$ cat config.mk
export PLATFORM = asap7
export DESIGN_NAME = alarm_beep_ctrl
export DESIGN_NICKNAME = d
export VERILOG_FILES = /design/src/rtl/alarm_pkg.sv /design/src/rtl/beep_pattern_gen.sv /design/src/rtl/alarm_beep_ctrl.sv
export SDC_FILE = /design/constraint.sdc
export NUM_CORES = 1
export LEC_CHECK = 0
export ABC_AREA = 1
export BUFFER_PORTS_ARGS = -buffer_cell BUFx4_ASAP7_75t_R
export CAP_MARGIN = 20
export CORE_UTILIZATION = 35
export CORNER = TC
export DETAILED_ROUTE_END_ITERATION = 8
export PLACE_DENSITY = 0.55
export SLEW_MARGIN = 20
export SYNTH_ARGS = -nofsm -noshare
export SYNTH_HDL_FRONTEND = slang
export SYNTH_SLANG_ARGS = --single-unit
$ cat constraint.sdc
# times in ps, capacitances in fF
create_clock -name clk -period 350 [get_ports clk]
set_input_delay 35 -clock clk [delete_from_list [all_inputs] [get_ports clk]]
set_output_delay 35 -clock clk [all_outputs]
set_load 2 [all_outputs]
$ cat src/rtl/alarm_pkg.sv
// Shared types and default widths for the alarm sounder slice.
// Holds the controller state encoding and the snooze-count width.
package alarm_pkg;

    typedef enum logic [1:0] {
        StIdle   = 2'd0,
        StBeep   = 2'd1,
        StSnooze = 2'd2,
        StDone   = 2'd3
    } alarm_state_e;

    localparam int unsigned CNT_W_DEF = 8;
    localparam int unsigned SNZ_W_DEF = 10;
    localparam int unsigned SNZ_CNT_W = 3;

    function automatic logic is_sounding(input alarm_state_e s);
        return (s == StBeep) || (s == StSnooze);
    endfunction

endpackage

$ cat src/rtl/beep_pattern_gen.sv
// ON/OFF beep pattern: phase counter plus registered beep drive.
// restart starts a fresh cycle with the tone on; enable low silences and rewinds.
module beep_pattern_gen
    import alarm_pkg::*;
#(
    parameter int unsigned ON_TICKS  = 1,
    parameter int unsigned OFF_TICKS = 1,
    parameter int unsigned CNT_W     = CNT_W_DEF
) (
    input  logic clk,
    input  logic reset,
    input  logic restart,
    input  logic enable,
    input  logic tick,
    output logic beep
);

    localparam logic [CNT_W-1:0] OnEnd  = CNT_W'(ON_TICKS);
    localparam logic [CNT_W-1:0] Period = CNT_W'(ON_TICKS + OFF_TICKS);

    logic [CNT_W-1:0] phase_q, phase_d, phase_inc;
    logic             beep_q, beep_d;

    always_comb begin
        phase_d   = phase_q;
        beep_d    = beep_q;
        phase_inc = phase_q + CNT_W'(1);
        if (restart) begin
            phase_d = '0;
            beep_d  = 1'b1;
        end else if (!enable) begin
            phase_d = '0;
            beep_d  = 1'b0;
        end else if (tick) begin
            if (phase_inc == Period) begin
                phase_d = '0;
                beep_d  = 1'b1;
            end else begin
                phase_d = phase_inc;
                if (phase_inc == OnEnd) begin
                    beep_d = 1'b0;
                end
            end
        end
    end

    always_ff @(posedge clk or posedge reset) begin
        if (reset) begin
            phase_q <= '0;
            beep_q  <= 1'b0;
        end else begin
            phase_q <= phase_d;
            beep_q  <= beep_d;
        end
    end

    assign beep = beep_q;

endmodule

$ cat src/rtl/alarm_beep_ctrl.sv
// Alarm sounder: timed patterned ring on trigger rise, with stop, limited snooze and re-ring.
// Define ALARM_BEEP_ESCALATE_EN to hold a continuous tone over the second half of each ring.
module alarm_beep_ctrl
    import alarm_pkg::*;
#(
    parameter int unsigned CNT_W        = CNT_W_DEF,
    parameter int unsigned DURATION     = 60,
    parameter int unsigned ON_TICKS     = 1,
    parameter int unsigned OFF_TICKS    = 1,
    parameter int unsigned SNZ_W        = SNZ_W_DEF,
    parameter int unsigned SNOOZE_TICKS = 300,
    parameter int unsigned MAX_SNOOZE   = 3
) (
    input  logic                 clk,
    input  logic                 reset,
    input  logic                 tick,
    input  logic                 trigger,
    input  logic                 stop,
    input  logic                 snooze,
    output logic                 beeping,
    output logic                 active,
    output logic                 snoozing,
    output logic                 auto_reset,
    output logic [SNZ_CNT_W-1:0] snooze_cnt
);

    localparam logic [CNT_W-1:0]     DurLast = CNT_W'(DURATION - 1);
    localparam logic [SNZ_W-1:0]     SnzLast = SNZ_W'(SNOOZE_TICKS - 1);
    localparam logic [SNZ_CNT_W-1:0] MaxSnz  = SNZ_CNT_W'(MAX_SNOOZE);

    alarm_state_e         state_q, state_d;
    logic                 trig_q;
    logic [CNT_W-1:0]     elapsed_q, elapsed_d;
    logic [SNZ_W-1:0]     snz_q, snz_d;
    logic [SNZ_CNT_W-1:0] snooze_cnt_q, snooze_cnt_d;
    logic                 auto_reset_q, auto_reset_d;
    logic                 active_q, active_d;
    logic                 snoozing_q, snoozing_d;

    logic rise, ring_end, snz_end;
    logic pat_restart, pat_enable, pat_beep;

    assign rise     = trigger & ~trig_q;
    assign ring_end = tick && (elapsed_q == DurLast);
    assign snz_end  = tick && (snz_q == SnzLast);

    // Priority within a cycle: trigger low, then stop, then ring end, then snooze.
    always_comb begin
        state_d      = state_q;
        elapsed_d    = elapsed_q;
        snz_d        = snz_q;
        snooze_cnt_d = snooze_cnt_q;
        auto_reset_d = 1'b0;
        case (state_q)
            StIdle: begin
                snooze_cnt_d = '0;
                if (rise) begin
                    state_d   = StBeep;
                    elapsed_d = '0;
                end
            end
            StBeep: begin
                if (!trigger) begin
                    state_d      = StIdle;
                    snooze_cnt_d = '0;
                end else if (stop || ring_end) begin
                    state_d      = StDone;
                    auto_reset_d = 1'b1;
                end else if (snooze && (snooze_cnt_q < MaxSnz)) begin
                    state_d      = StSnooze;
                    snz_d        = '0;
                    snooze_cnt_d = snooze_cnt_q + SNZ_CNT_W'(1);
                end else if (tick) begin
                    elapsed_d = elapsed_q + CNT_W'(1);
                end
            end
            StSnooze: begin
                if (!trigger) begin
                    state_d      = StIdle;
                    snooze_cnt_d = '0;
                end else if (stop) begin
                    state_d      = StDone;
                    auto_reset_d = 1'b1;
                end else if (snz_end) begin
                    state_d   = StBeep;
                    elapsed_d = '0;
                end else if (tick) begin
                    snz_d = snz_q + SNZ_W'(1);
                end
            end
            StDone: begin
                if (!trigger) begin
                    state_d      = StIdle;
                    snooze_cnt_d = '0;
                end
            end
            default: begin
                state_d = StIdle;
            end
        endcase
        active_d   = is_sounding(state_d);
        snoozing_d = (state_d == StSnooze);
    end

    // Pattern restarts on every entry into BEEP and only runs while BEEP persists.
    assign pat_restart = (state_d == StBeep) && (state_q != StBeep);
    assign pat_enable  = (state_d == StBeep) && (state_q == StBeep);

    beep_pattern_gen #(
        .ON_TICKS (ON_TICKS),
        .OFF_TICKS(OFF_TICKS),
        .CNT_W    (CNT_W)
    ) u_pattern (
        .clk    (clk),
        .reset  (reset),
        .restart(pat_restart),
        .enable (pat_enable),
        .tick   (tick),
        .beep   (pat_beep)
    );

    always_ff @(posedge clk or posedge reset) begin
        if (reset) begin
            state_q      <= StIdle;
            trig_q       <= 1'b0;
            elapsed_q    <= '0;
            snz_q        <= '0;
            snooze_cnt_q <= '0;
            auto_reset_q <= 1'b0;
            active_q     <= 1'b0;
            snoozing_q   <= 1'b0;
        end else begin
            state_q      <= state_d;
            trig_q       <= trigger;
            elapsed_q    <= elapsed_d;
            snz_q        <= snz_d;
            snooze_cnt_q <= snooze_cnt_d;
            auto_reset_q <= auto_reset_d;
            active_q     <= active_d;
            snoozing_q   <= snoozing_d;
        end
    end

`ifdef ALARM_BEEP_ESCALATE_EN
    localparam logic [CNT_W-1:0] EscStart = CNT_W'(DURATION / 2);

    logic esc_q, esc_d;

    always_comb begin
        esc_d = (state_d == StBeep) && (elapsed_d >= EscStart);
    end

    always_ff @(posedge clk or posedge reset) begin
        if (reset) begin
            esc_q <= 1'b0;
        end else begin
            esc_q <= esc_d;
        end
    end

    assign beeping = pat_beep | esc_q;
`else
    assign beeping = pat_beep;
`endif

    assign active     = active_q;
    assign snoozing   = snoozing_q;
    assign auto_reset = auto_reset_q;
    assign snooze_cnt = snooze_cnt_q;

endmodule

==> flow_summary_export.csv, run 1 <==
group,metric,value,unit
run_status,run_status,"completed",
logic_synthesis,synth.yosys.seq_area_share,37.83,%
grt,grt_usage,5.007,%
floorplanning,initial_core_util,35.76,%
detailed_routing,drt_drc_violations_left,0,
finish,fraction_of_layout_instances_using_a_drive_strength_above_1,23.12,%
setup_path,crit_buf_inv,3,
timing,skew,5.460,ps
logic_synthesis,synth_cells,277,
min_path,holdPathEnd,"trig_q",
logic_synthesis,synthesis.area_per_instance,0.1302,µm²
setup_path,crit_path_end_kind,"flop",
setup_path,critPathMaxStageDelay,80,ps
logic_synthesis,mappedNetlistArea,36.07,µm²
floorplanning,boundaryPins,13,
timing,fmax,3043,MHz
finish,area.growth.synth_to_final,15.32,%
detailed_routing,vias_per_cell,5.747,
clock_network,cts_root_buffer,"BUFx2_ASAP7_75t_R",
floorplanning,dieArea,147.6,µm²
grt,grt_pass1_vias,2158,
finish,diodes,0,
grt,grt_remaining_overflow,0,
finish,layout.core_utilization,41.23,%
clock_network,insertion_delay,52,ps
clock_network,tritoncts_clock_tree,"done",
grt,maximum_number_of_pins_on_one_net_before_global_route_repair,37,
min_path,worstHoldPathCells,2,
finish,layout.cells.most_common,"INVx1_ASAP7_75t_R",
timing,maxSlewViolCount,0,
run,maxCapViolCount,0,
setup_path,critical_path.startpoint_type,"flop",
power,max_ir_drop_vdd,2488,µV
detailed_routing,antenna_left,0,
detailed_routing,detail_route.first_pass.iterations,3,
setup_path,timing.critical_path.slowest_stage_cell,"DFFASRHQNx1_ASAP7_75t_R",
timing,grt_setup_unrepaired,"no",
setup_path,arr_time_crit_path,374,ps
floorplanning,core-area,100.9,µm²
place,post_placement_cell_area,40.88,µm²
clock_network,postCtsSetupBuffers,0,
setup_path,criticalPathCategory,"reg2reg",
timing,finalHoldViolations,0,
detailed_routing,detail_route.wl_per_cell,1.437,µm
finish,final_nets,339,
logic_synthesis,async_reset_ff_share,100.0,%
timing,maxSlewHeadroom,66.09,%
detailed_routing,drt-total-wl,585,µm
setup_path,r2r.worst_path.cells,10,
min_path,hold_path.class,"in2reg",
clock_network,ctsHtreeMaxLevel,2,
place,finalWeightedCongestion,0.4997,
detailed_routing,detail_route.iter0.violations,16,
logic_synthesis,synth_cell_type_count,29,
clock_network,cts.clk_slew.worst_paths,31,ps
setup_path,crit_path_cell_trace,"BUFx3, INVx5, NOR2x2, INVx5, AO21x1, AND3x1, AND3x2, NAND2x2, NAND2x1, OAI21x1",
logic_synthesis,yosys_warnings,1,
clock_network,cts-buffers-inserted,5,
setup_path,timing.reg2reg.setup_slack,21,ps
setup_path,critPathRequiredTime,395,ps
timing,min_period_over_period,93.90,%
floorplanning,std_cell_rows,37,
finish,postLayoutCellArea,41.60,µm²
clock_network,cts_num_sinks,36,
finish,final_cell_mix,"44 x INVx1_ASAP7_75t_R, 36 x DFFASRHQNx1_ASAP7_75t_R, 36 x TIEHIx1_ASAP7_75t_R, 35 x NAND2x1_ASAP7_75t_R, 35 x OAI21x1_ASAP7_75t_R",
setup_path,cp_max_fo,16,
timing,setup-violations-final,0,
setup_path,critical_path_s_most_frequent_cell,"INVx5_ASAP7_75t_R",
place,dp.final_hpwl,441.6,µm
setup_path,r2r_start,"state_q[1]",
floorplanning,chipHeight,12.15,µm
place,port_buffers,12,
detailed_routing,vias,2339,
logic_synthesis,synth_seq_cells,36,
grt,global_route_wire_length_before_repair,982,µm
timing,time_the_final_worst_path_needs_with_i_o_delays_and_setup,328.6,ps
min_path,holdCritStartpoint,"trigger",
power,powerDensity,8112,nW/µm²
floorplanning,die_w,12.15,µm
logic_synthesis,dominantRegCellSynth,"DFFASRHQNx1_ASAP7_75t_R",
setup_path,worst_path_dominant_cell_family,"simple AND/OR/NAND/NOR gates",
setup_path,rr_endpoint,"elapsed_q[6]",
clock_network,clk_path_buf_depth,2,
timing,finalSetupTns,0,ps
power,leakagePower,30.84,nW
setup_path,critical_path_cell_count,10,
timing,max_slew.worst_pin.slew,108.5,ps
cell usage after synthesis (3+ instances only):
| library cell | count | area share, % |
|---|---|---|
| INVx1_ASAP7_75t_R | 44 | 5.3 |
| DFFASRHQNx1_ASAP7_75t_R | 36 | 38 |
| NAND2x1_ASAP7_75t_R | 35 | 8.5 |
| OAI21x1_ASAP7_75t_R | 35 | 11 |
| AO21x1_ASAP7_75t_R | 21 | 5.1 |
| NOR2x1_ASAP7_75t_R | 20 | 4.9 |
| AND2x2_ASAP7_75t_R | 18 | 4.4 |
| XOR2x2_ASAP7_75t_R | 11 | 4.9 |
| OA21x2_ASAP7_75t_R | 8 | 2.3 |
| AND3x1_ASAP7_75t_R | 6 | 1.5 |
| AOI21x1_ASAP7_75t_R | 6 | 1.9 |
| NOR3x1_ASAP7_75t_R | 5 | 2.2 |
| AND4x1_ASAP7_75t_R | 4 | 1.1 |
| BUFx2_ASAP7_75t_R | 3 | 0.61 |
| NAND2x2_ASAP7_75t_R | 3 | 1.2 |
| NAND3x1_ASAP7_75t_R | 3 | 1.3 |
| OR3x1_ASAP7_75t_R | 3 | 0.73 |
worst max path at each step:
stage	endpoint	slack (ps)	startpoint
after floorplan	snz_q[2]	41	state_q[0]
after global placement	elapsed_q[1]	31	state_q[1]
after detailed placement	elapsed_q[2]	28	state_q[1]
after CTS	elapsed_q[1]	21	state_q[1]
after global routing	elapsed_q[1]	10	state_q[1]
final	elapsed_q[6]	21	state_q[1]
worst reg2reg max path, stage by stage, from the launching register on:
cell                     delay [ps]
DFFASRHQNx1_ASAP7_75t_R          80
BUFx3_ASAP7_75t_R                35
INVx5_ASAP7_75t_R                10
NOR2x2_ASAP7_75t_R               18
INVx5_ASAP7_75t_R                20
AO21x1_ASAP7_75t_R               22
AND3x1_ASAP7_75t_R               24
AND3x2_ASAP7_75t_R               32
NAND2x2_ASAP7_75t_R              37
NAND2x1_ASAP7_75t_R              30
OAI21x1_ASAP7_75t_R              14
layout make-up:
type | count | area (µm²)
Fill cell | 544 | 59.28
Multi-Input combinational cell | 186 | 19.38
Sequential cell | 36 | 13.65
Inverter | 47 | 2.202
Tap cell | 74 | 2.158
Timing Repair Buffer | 21 | 1.997
Tie cell | 36 | 1.575
Clock buffer | 7 | 0.6415
sequential cells by signal, summed over array words and instances, names as in the netlist:
signal             flops
u_pattern.phase_q      8
snz_q                 10
active                 1
snooze_cnt             3
auto_reset             1
state_q                2
elapsed_q              8
trig_q                 1
snoozing               1
u_pattern.beep         1
power by group:
group          total (mW)  switching [mW]  internal, mW
Clock              0.0689          0.0395        0.0293
Combinational       0.165           0.105        0.0601
Sequential          0.104         0.00958        0.0940
layer usage:
| layer | track usage [%] | vias to the layer above | routed length (µm) |
|---|---|---|---|
| M6 | 0 | 0 | 0 |
| M7 | 0 | - | 0 |
| M2 | 12.01 | 1325 | 259 |
| M4 | 1.397 | 15 | 23 |
| M5 | 1.084 | 0 | 10 |
| M3 | 9.942 | 44 | 291 |
| M1 | - | 955 | - |
cell families (layout without fill, tap and decap cells):
family	count (synthesis)	after routing	share of synthesized area, %
simple gates	103	103	27.57
compound gates	72	72	21.26
buf+inv	54	75	8.327
flops	36	36	37.83
xor+xnor	11	11	4.891
other cells	1	36	0.1213
stage by stage:
step	setup slack, ps	power, mW	instances	hold slack [ps]
global placement	30.77	0.2720	399	53.64
detailed placement	27.92	0.2732	399	53.57
finish	21.37	0.3374	407	9.350
floorplan	40.70	0.2507	312	24.62
CTS	21.48	0.3425	407	6.995
global route	9.613	0.3537	407	3.681
repair_timing:
item                                    in CTS  in global routing
endpoints found under the setup margin       0                  0
hold buffers                                 1                  0
endpoints found under the hold margin        1                  0
resized for setup                            0                  0
Power figures use the tool's default switching activity.
==> inputs of run 2 (changes only) <==
==> constraint.sdc (replaced) <==
# times in ps, capacitances in fF
create_clock -name clk -period 370 [get_ports clk]
set_input_delay 37 -clock clk [delete_from_list [all_inputs] [get_ports clk]]
set_output_delay 37 -clock clk [all_outputs]
set_load 2 [all_outputs]
==> flow_summary_export.csv, run 2 (same netlist as run 1, synthesis figures left out) <==
group,metric,value,unit
clock_network,cts_num_sinks,36,
timing,grt_setup_unrepaired,"no",
floorplanning,die_w,12.15,µm
detailed_routing,antenna_left,0,
clock_network,cts-buffers-inserted,5,
detailed_routing,drt_drc_violations_left,0,
floorplanning,dieArea,147.6,µm²
timing,min_period_over_period,90.28,%
detailed_routing,detail_route.wl_per_cell,1.394,µm
floorplanning,initial_core_util,35.76,%
clock_network,cts.clk_slew.worst_paths,33,ps
setup_path,cp_max_fo,16,
finish,fraction_of_layout_instances_using_a_drive_strength_above_1,22.89,%
detailed_routing,detail_route.iter0.violations,43,
setup_path,critical_path.startpoint_type,"flop",
power,leakagePower,30.98,nW
power,power,334.4,µW
clock_network,tritoncts_clock_tree,"done",
setup_path,crit_path_cell_trace,"NOR2x1, INVx1, AO21x1, AND3x1, AND3x2, NAND2x2, NAND2x1, OAI21x1",
timing,setup-violations-final,0,
finish,final_nets,337,
floorplanning,boundaryPins,13,
timing,finalHoldViolations,0,
floorplanning,chipHeight,12.15,µm
timing,max_slew.worst_pin.slew,110.1,ps
place,port_buffers,12,
place,finalWeightedCongestion,0.5133,
power,powerDensity,8014,nW/µm²
grt,maximum_number_of_pins_on_one_net_before_global_route_repair,37,
detailed_routing,detail_route.first_pass.iterations,2,
clock_network,insertion_delay,53,ps
grt,grt_usage,5.100,%
setup_path,timing.critical_path.slowest_stage_cell,"DFFASRHQNx1_ASAP7_75t_R",
setup_path,critPathMaxStageDelay,100,ps
timing,fmax,2994,MHz
timing,crit_path_setup_slack_layout,35.97,ps
setup_path,critPathRequiredTime,417,ps
grt,global_route_wire_length_before_repair,1003,µm
timing,time_the_final_worst_path_needs_with_i_o_delays_and_setup,334.0,ps
setup_path,arr_time_crit_path,381,ps
timing,skew,5.669,ps
setup_path,crit_path_end_kind,"flop",
finish,final_cell_mix,"44 x INVx1_ASAP7_75t_R, 36 x DFFASRHQNx1_ASAP7_75t_R, 36 x TIEHIx1_ASAP7_75t_R, 35 x NAND2x1_ASAP7_75t_R, 35 x OAI21x1_ASAP7_75t_R",
finish,layout.core_utilization,41.36,%
run_status,run_status,"completed",
clock_network,clk_path_buf_depth,2,
floorplanning,core-area,100.9,µm²
finish,number_of_fill_cells_in_the_layout,508,
detailed_routing,drt-total-wl,566,µm
detailed_routing,vias,2334,
finish,layout_top_registers,"snz_q: 10 flops, elapsed_q: 8 flops, u_pattern.phase_q: 8 flops",
timing,maxSlewViolCount,0,
floorplanning,std_cell_rows,37,
place,dp.final_hpwl,425.7,µm
place,post-place-ws,43.93,ps
grt,grt_pass1_vias,2241,
detailed_routing,vias_per_cell,5.749,
clock_network,cts_root_buffer,"BUFx2_ASAP7_75t_R",
grt,grt_remaining_overflow,0,
clock_network,ctsHtreeMaxLevel,2,
run,maxCapViolCount,0,
power,max_ir_drop_vdd,1999,µV
finish,area.growth.synth_to_final,15.68,%
timing,maxSlewHeadroom,65.59,%
clock_network,postCtsResizedCells,0,
finish,largest_register_ff_count,10,
setup_path,criticalPathCategory,"reg2reg",
timing,finalSetupTns,0,ps
finish,postLayoutCellArea,41.73,µm²
finish,layout.cells.most_common,"INVx1_ASAP7_75t_R",
finish,largest-register,"snz_q",
place,post_placement_cell_area,40.71,µm²
min_path,hold_path.class,"in2reg",
finish,diodes,0,
clock_network,postCtsSetupBuffers,0,
run 2: cell count changes in the layout (fill, tap and decap cells not counted):
cell,delta
BUFx10_ASAP7_75t_R,+1
BUFx3_ASAP7_75t_R,-2
BUFx8_ASAP7_75t_R,+1
BUFx2_ASAP7_75t_R,-1
run 2: final timing paths:
kind	from	end	slack [ps]	depth (start not counted)
setup / recovery	state_q[1]	elapsed_q[1]	36	8
hold / removal	trigger	trig_q	10	2
setup reg to reg	state_q[1]	elapsed_q[1]	36	8
hold reg to reg	snooze_cnt[1]	snooze_cnt[1]	56	1
max in group asynchronous	reset	active	314	3
min in group asynchronous	reset	snz_q[5]	23	3
run 2: metrics by stage:
step	hold slack [ps]	instances
after floorplan	26.62	312
after global placement	55.88	397
after detailed placement	55.88	397
after CTS	7.303	406
after global routing	4.727	406
final	9.696	406
run 2: per-layer routing:
metal  GRT usage [%]  wire length [µm]  vias to the layer above
M2             11.89               245                     1295
M3             10.31               279                       71
M6                 0                 0                        0
M7                 0                 0                        -
M5             1.306                12                        0
M1                 -                 -                      952
M4             1.344                28                       16
run 2: what timing repair did:
action                                 4_1_cts  5_1_grt
setup endpoints to repair                    0        0
hold buffers                                 1        0
endpoints found under the hold margin        1        0
run 2: cell type report:
cell class | count | area [µm²] | area share [%]
Clock buffer | 8 | 0.9477 | 2.271
Sequential cell | 36 | 13.65 | 32.70
Inverter | 47 | 2.202 | 5.276
Timing Repair Buffer | 19 | 1.823 | 4.368
Tap cell | 74 | 2.158 | 5.171
Multi-Input combinational cell | 186 | 19.38 | 46.44
Tie cell | 36 | 1.575 | 3.774
run 2: power breakdown:
| group | switching [mW] | internal [mW] | leakage, nW |
|---|---|---|---|
| Clock | 0.0396 | 0.0453 | 1.19 |
| Sequential | 0.0118 | 0.0889 | 5.22 |
| Combinational | 0.0944 | 0.0544 | 24.6 |
| Total | 0.146 | 0.189 | 31.0 |
run 2: worst max-delay path, delay by kind of cell (launching register included):
family / cells / cell delay, ps
and+or+nand+nor: 5 / 151
DFF: 1 / 100
AOI/OAI and AO/OA: 2 / 40
buffers and inverters: 1 / 32
==> inputs of run 3 (changes only) <==
--- a/config.mk
+++ b/config.mk
@@ -10,8 +10,10 @@
 export CAP_MARGIN = 20
 export CORE_UTILIZATION = 35
 export CORNER = TC
+export CTS_CLUSTER_SIZE = 24
 export DETAILED_ROUTE_END_ITERATION = 8
 export PLACE_DENSITY = 0.55
+export RECOVER_POWER = 100
 export SLEW_MARGIN = 20
 export SYNTH_ARGS = -nofsm -noshare
 export SYNTH_HDL_FRONTEND = slang
==> flow_summary_export.csv, run 3 (same netlist as run 1, synthesis figures left out) <==
group,metric,value,unit
finish,layout_top_registers,"snz_q: 10 flops, elapsed_q: 8 flops, u_pattern.phase_q: 8 flops",
run_status,run_status,"completed",
clock_network,clk_path_buf_depth,2,
setup_path,arr_time_crit_path,389,ps
finish,area.sequential,13.65,µm²
clock_network,tritoncts_clock_tree,"done",
floorplanning,std_cell_rows,37,
finish,diodes,0,
timing,fmax,2921,MHz
place,dp.cells,397,
timing,max_slew.worst_pin.slew,158.7,ps
place,post-place-ws,43.93,ps
finish,final_cell_mix,"44 x INVx1_ASAP7_75t_R, 36 x DFFASRHQNx1_ASAP7_75t_R, 36 x TIEHIx1_ASAP7_75t_R, 35 x NAND2x1_ASAP7_75t_R, 35 x OAI21x1_ASAP7_75t_R",
floorplanning,boundaryPins,13,
detailed_routing,drt_drc_violations_left,0,
grt,grt_remaining_overflow,0,
floorplanning,die_w,12.15,µm
detailed_routing,detail_route.first_pass.iterations,2,
grt,maximum_number_of_pins_on_one_net_before_global_route_repair,37,
detailed_routing,detail_route.iter0.violations,43,
power,leakagePower,30.89,nW
run,maxCapViolCount,0,
grt,global_route_wire_length_before_repair,1003,µm
setup_path,crit_path_cell_trace,"NOR2x1, BUFx2, NAND2x1, AND3x1, AND3x2, NAND2x2, NAND2x1, OAI21x1",
setup_path,critPathMaxStageDelay,100,ps
setup_path,critical_path_s_most_frequent_cell,"NAND2x1_ASAP7_75t_R",
clock_network,postCtsSetupBuffers,0,
place,port_buffers,12,
timing,setup-violations-final,0,
power,power,334.0,µW
floorplanning,initial_core_util,35.76,%
finish,largest_register_ff_count,10,
clock_network,postCtsResizedCells,0,
place,dp.final_hpwl,425.7,µm
finish,fraction_of_layout_instances_using_a_drive_strength_above_1,22.89,%
clock_network,cts_root_buffer,"BUFx2_ASAP7_75t_R",
setup_path,critical_path.startpoint_type,"flop",
finish,number_of_fill_cells_in_the_layout,510,
detailed_routing,vias_per_cell,5.751,
timing,finalHoldWorstSlack,9.641,ps
timing,maxSlewViolCount,0,
setup_path,criticalPathCategory,"reg2reg",
timing,finalSetupTns,0,ps
setup_path,crit_path_end_kind,"flop",
clock_network,cts_num_sinks,36,
detailed_routing,antenna_left,0,
timing,maxSlewHeadroom,50.40,%
timing,min_period_over_period,92.53,%
clock_network,post_cts_hold_buffer_count,1,
clock_network,insertion_delay,53,ps
clock_network,cts-buffers-inserted,5,
finish,multi_input_area,19.38,µm²
detailed_routing,detail_route.wl_per_cell,1.394,µm
grt,grt_pass1_vias,2241,
place,finalWeightedCongestion,0.5133,
grt,grt_usage,5.100,%
setup_path,cp_max_fo,16,
timing,skew,5.669,ps
place,post_placement_cell_area,40.71,µm²
timing,grt_setup_unrepaired,"no",
finish,layout.cells.most_common,"INVx1_ASAP7_75t_R",
detailed_routing,drt-total-wl,566,µm
finish,final_cells,406,
detailed_routing,vias,2335,
finish,final_nets,337,
finish,layout.core_utilization,41.34,%
clock_network,cts.clk_slew.worst_paths,33,ps
power,powerDensity,8011,nW/µm²
floorplanning,chipHeight,12.15,µm
clock_network,ctsHtreeMaxLevel,2,
setup_path,critPathRequiredTime,417,ps
setup_path,timing.critical_path.slowest_stage_cell,"DFFASRHQNx1_ASAP7_75t_R",
finish,area.growth.synth_to_final,15.60,%
finish,largest-register,"snz_q",
floorplanning,dieArea,147.6,µm²
timing,crit_path_setup_slack_layout,27.65,ps
power,max_ir_drop_vdd,1999,µV
floorplanning,core-area,100.9,µm²
finish,postLayoutCellArea,41.70,µm²
timing,time_the_final_worst_path_needs_with_i_o_delays_and_setup,342.4,ps
min_path,hold_path.class,"in2reg",
timing,finalHoldViolations,0,
-- run 3: path summary, 6_finish.rpt --
| path | startpoint | endpoint | slack, ps | cells past startpoint |
|---|---|---|---|---|
| worst max-delay path | state_q[1] | elapsed_q[1] | 28 | 8 |
| worst min-delay path | trigger | trig_q | 10 | 2 |
| worst max register to register | state_q[1] | elapsed_q[1] | 28 | 8 |
| worst min register to register | snooze_cnt[1] | snooze_cnt[1] | 56 | 1 |
| max in group asynchronous | reset | active | 295 | 3 |
| min in group asynchronous | reset | snz_q[5] | 39 | 3 |
-- run 3: power by group --
group          internal [mW]  total [mW]  switching, mW
Clock                 0.0453      0.0849         0.0396
Sequential            0.0889       0.101         0.0118
Combinational         0.0540       0.148         0.0945
Total                  0.188       0.334          0.146
-- run 3: layout make-up --
| class | count | area share, % |
|---|---|---|
| clock buffer | 8 | 2.273 |
| inverter | 47 | 5.280 |
| multi-input combinational | 186 | 46.47 |
| sequential | 36 | 32.73 |
| tap | 74 | 5.175 |
| tie | 36 | 3.776 |
| timing repair buffer | 19 | 4.301 |
-- run 3: critical path, delay by kind of cell, from the launching register on --
family                 cells  cell delay, ps
AND/OR/NAND/NOR            6             176
flip-flops                 1             100
buffers and inverters      1              42
AO/OA/AOI/OAI              1              14
-- run 3: per-layer routing --
metal	vias up	global-route usage, %	wire [µm]
M7	-	0	0
M6	0	0	0
M5	0	1.306	12
M4	16	1.344	28
M3	71	10.31	279
M2	1296	11.89	245
M1	952	-	-
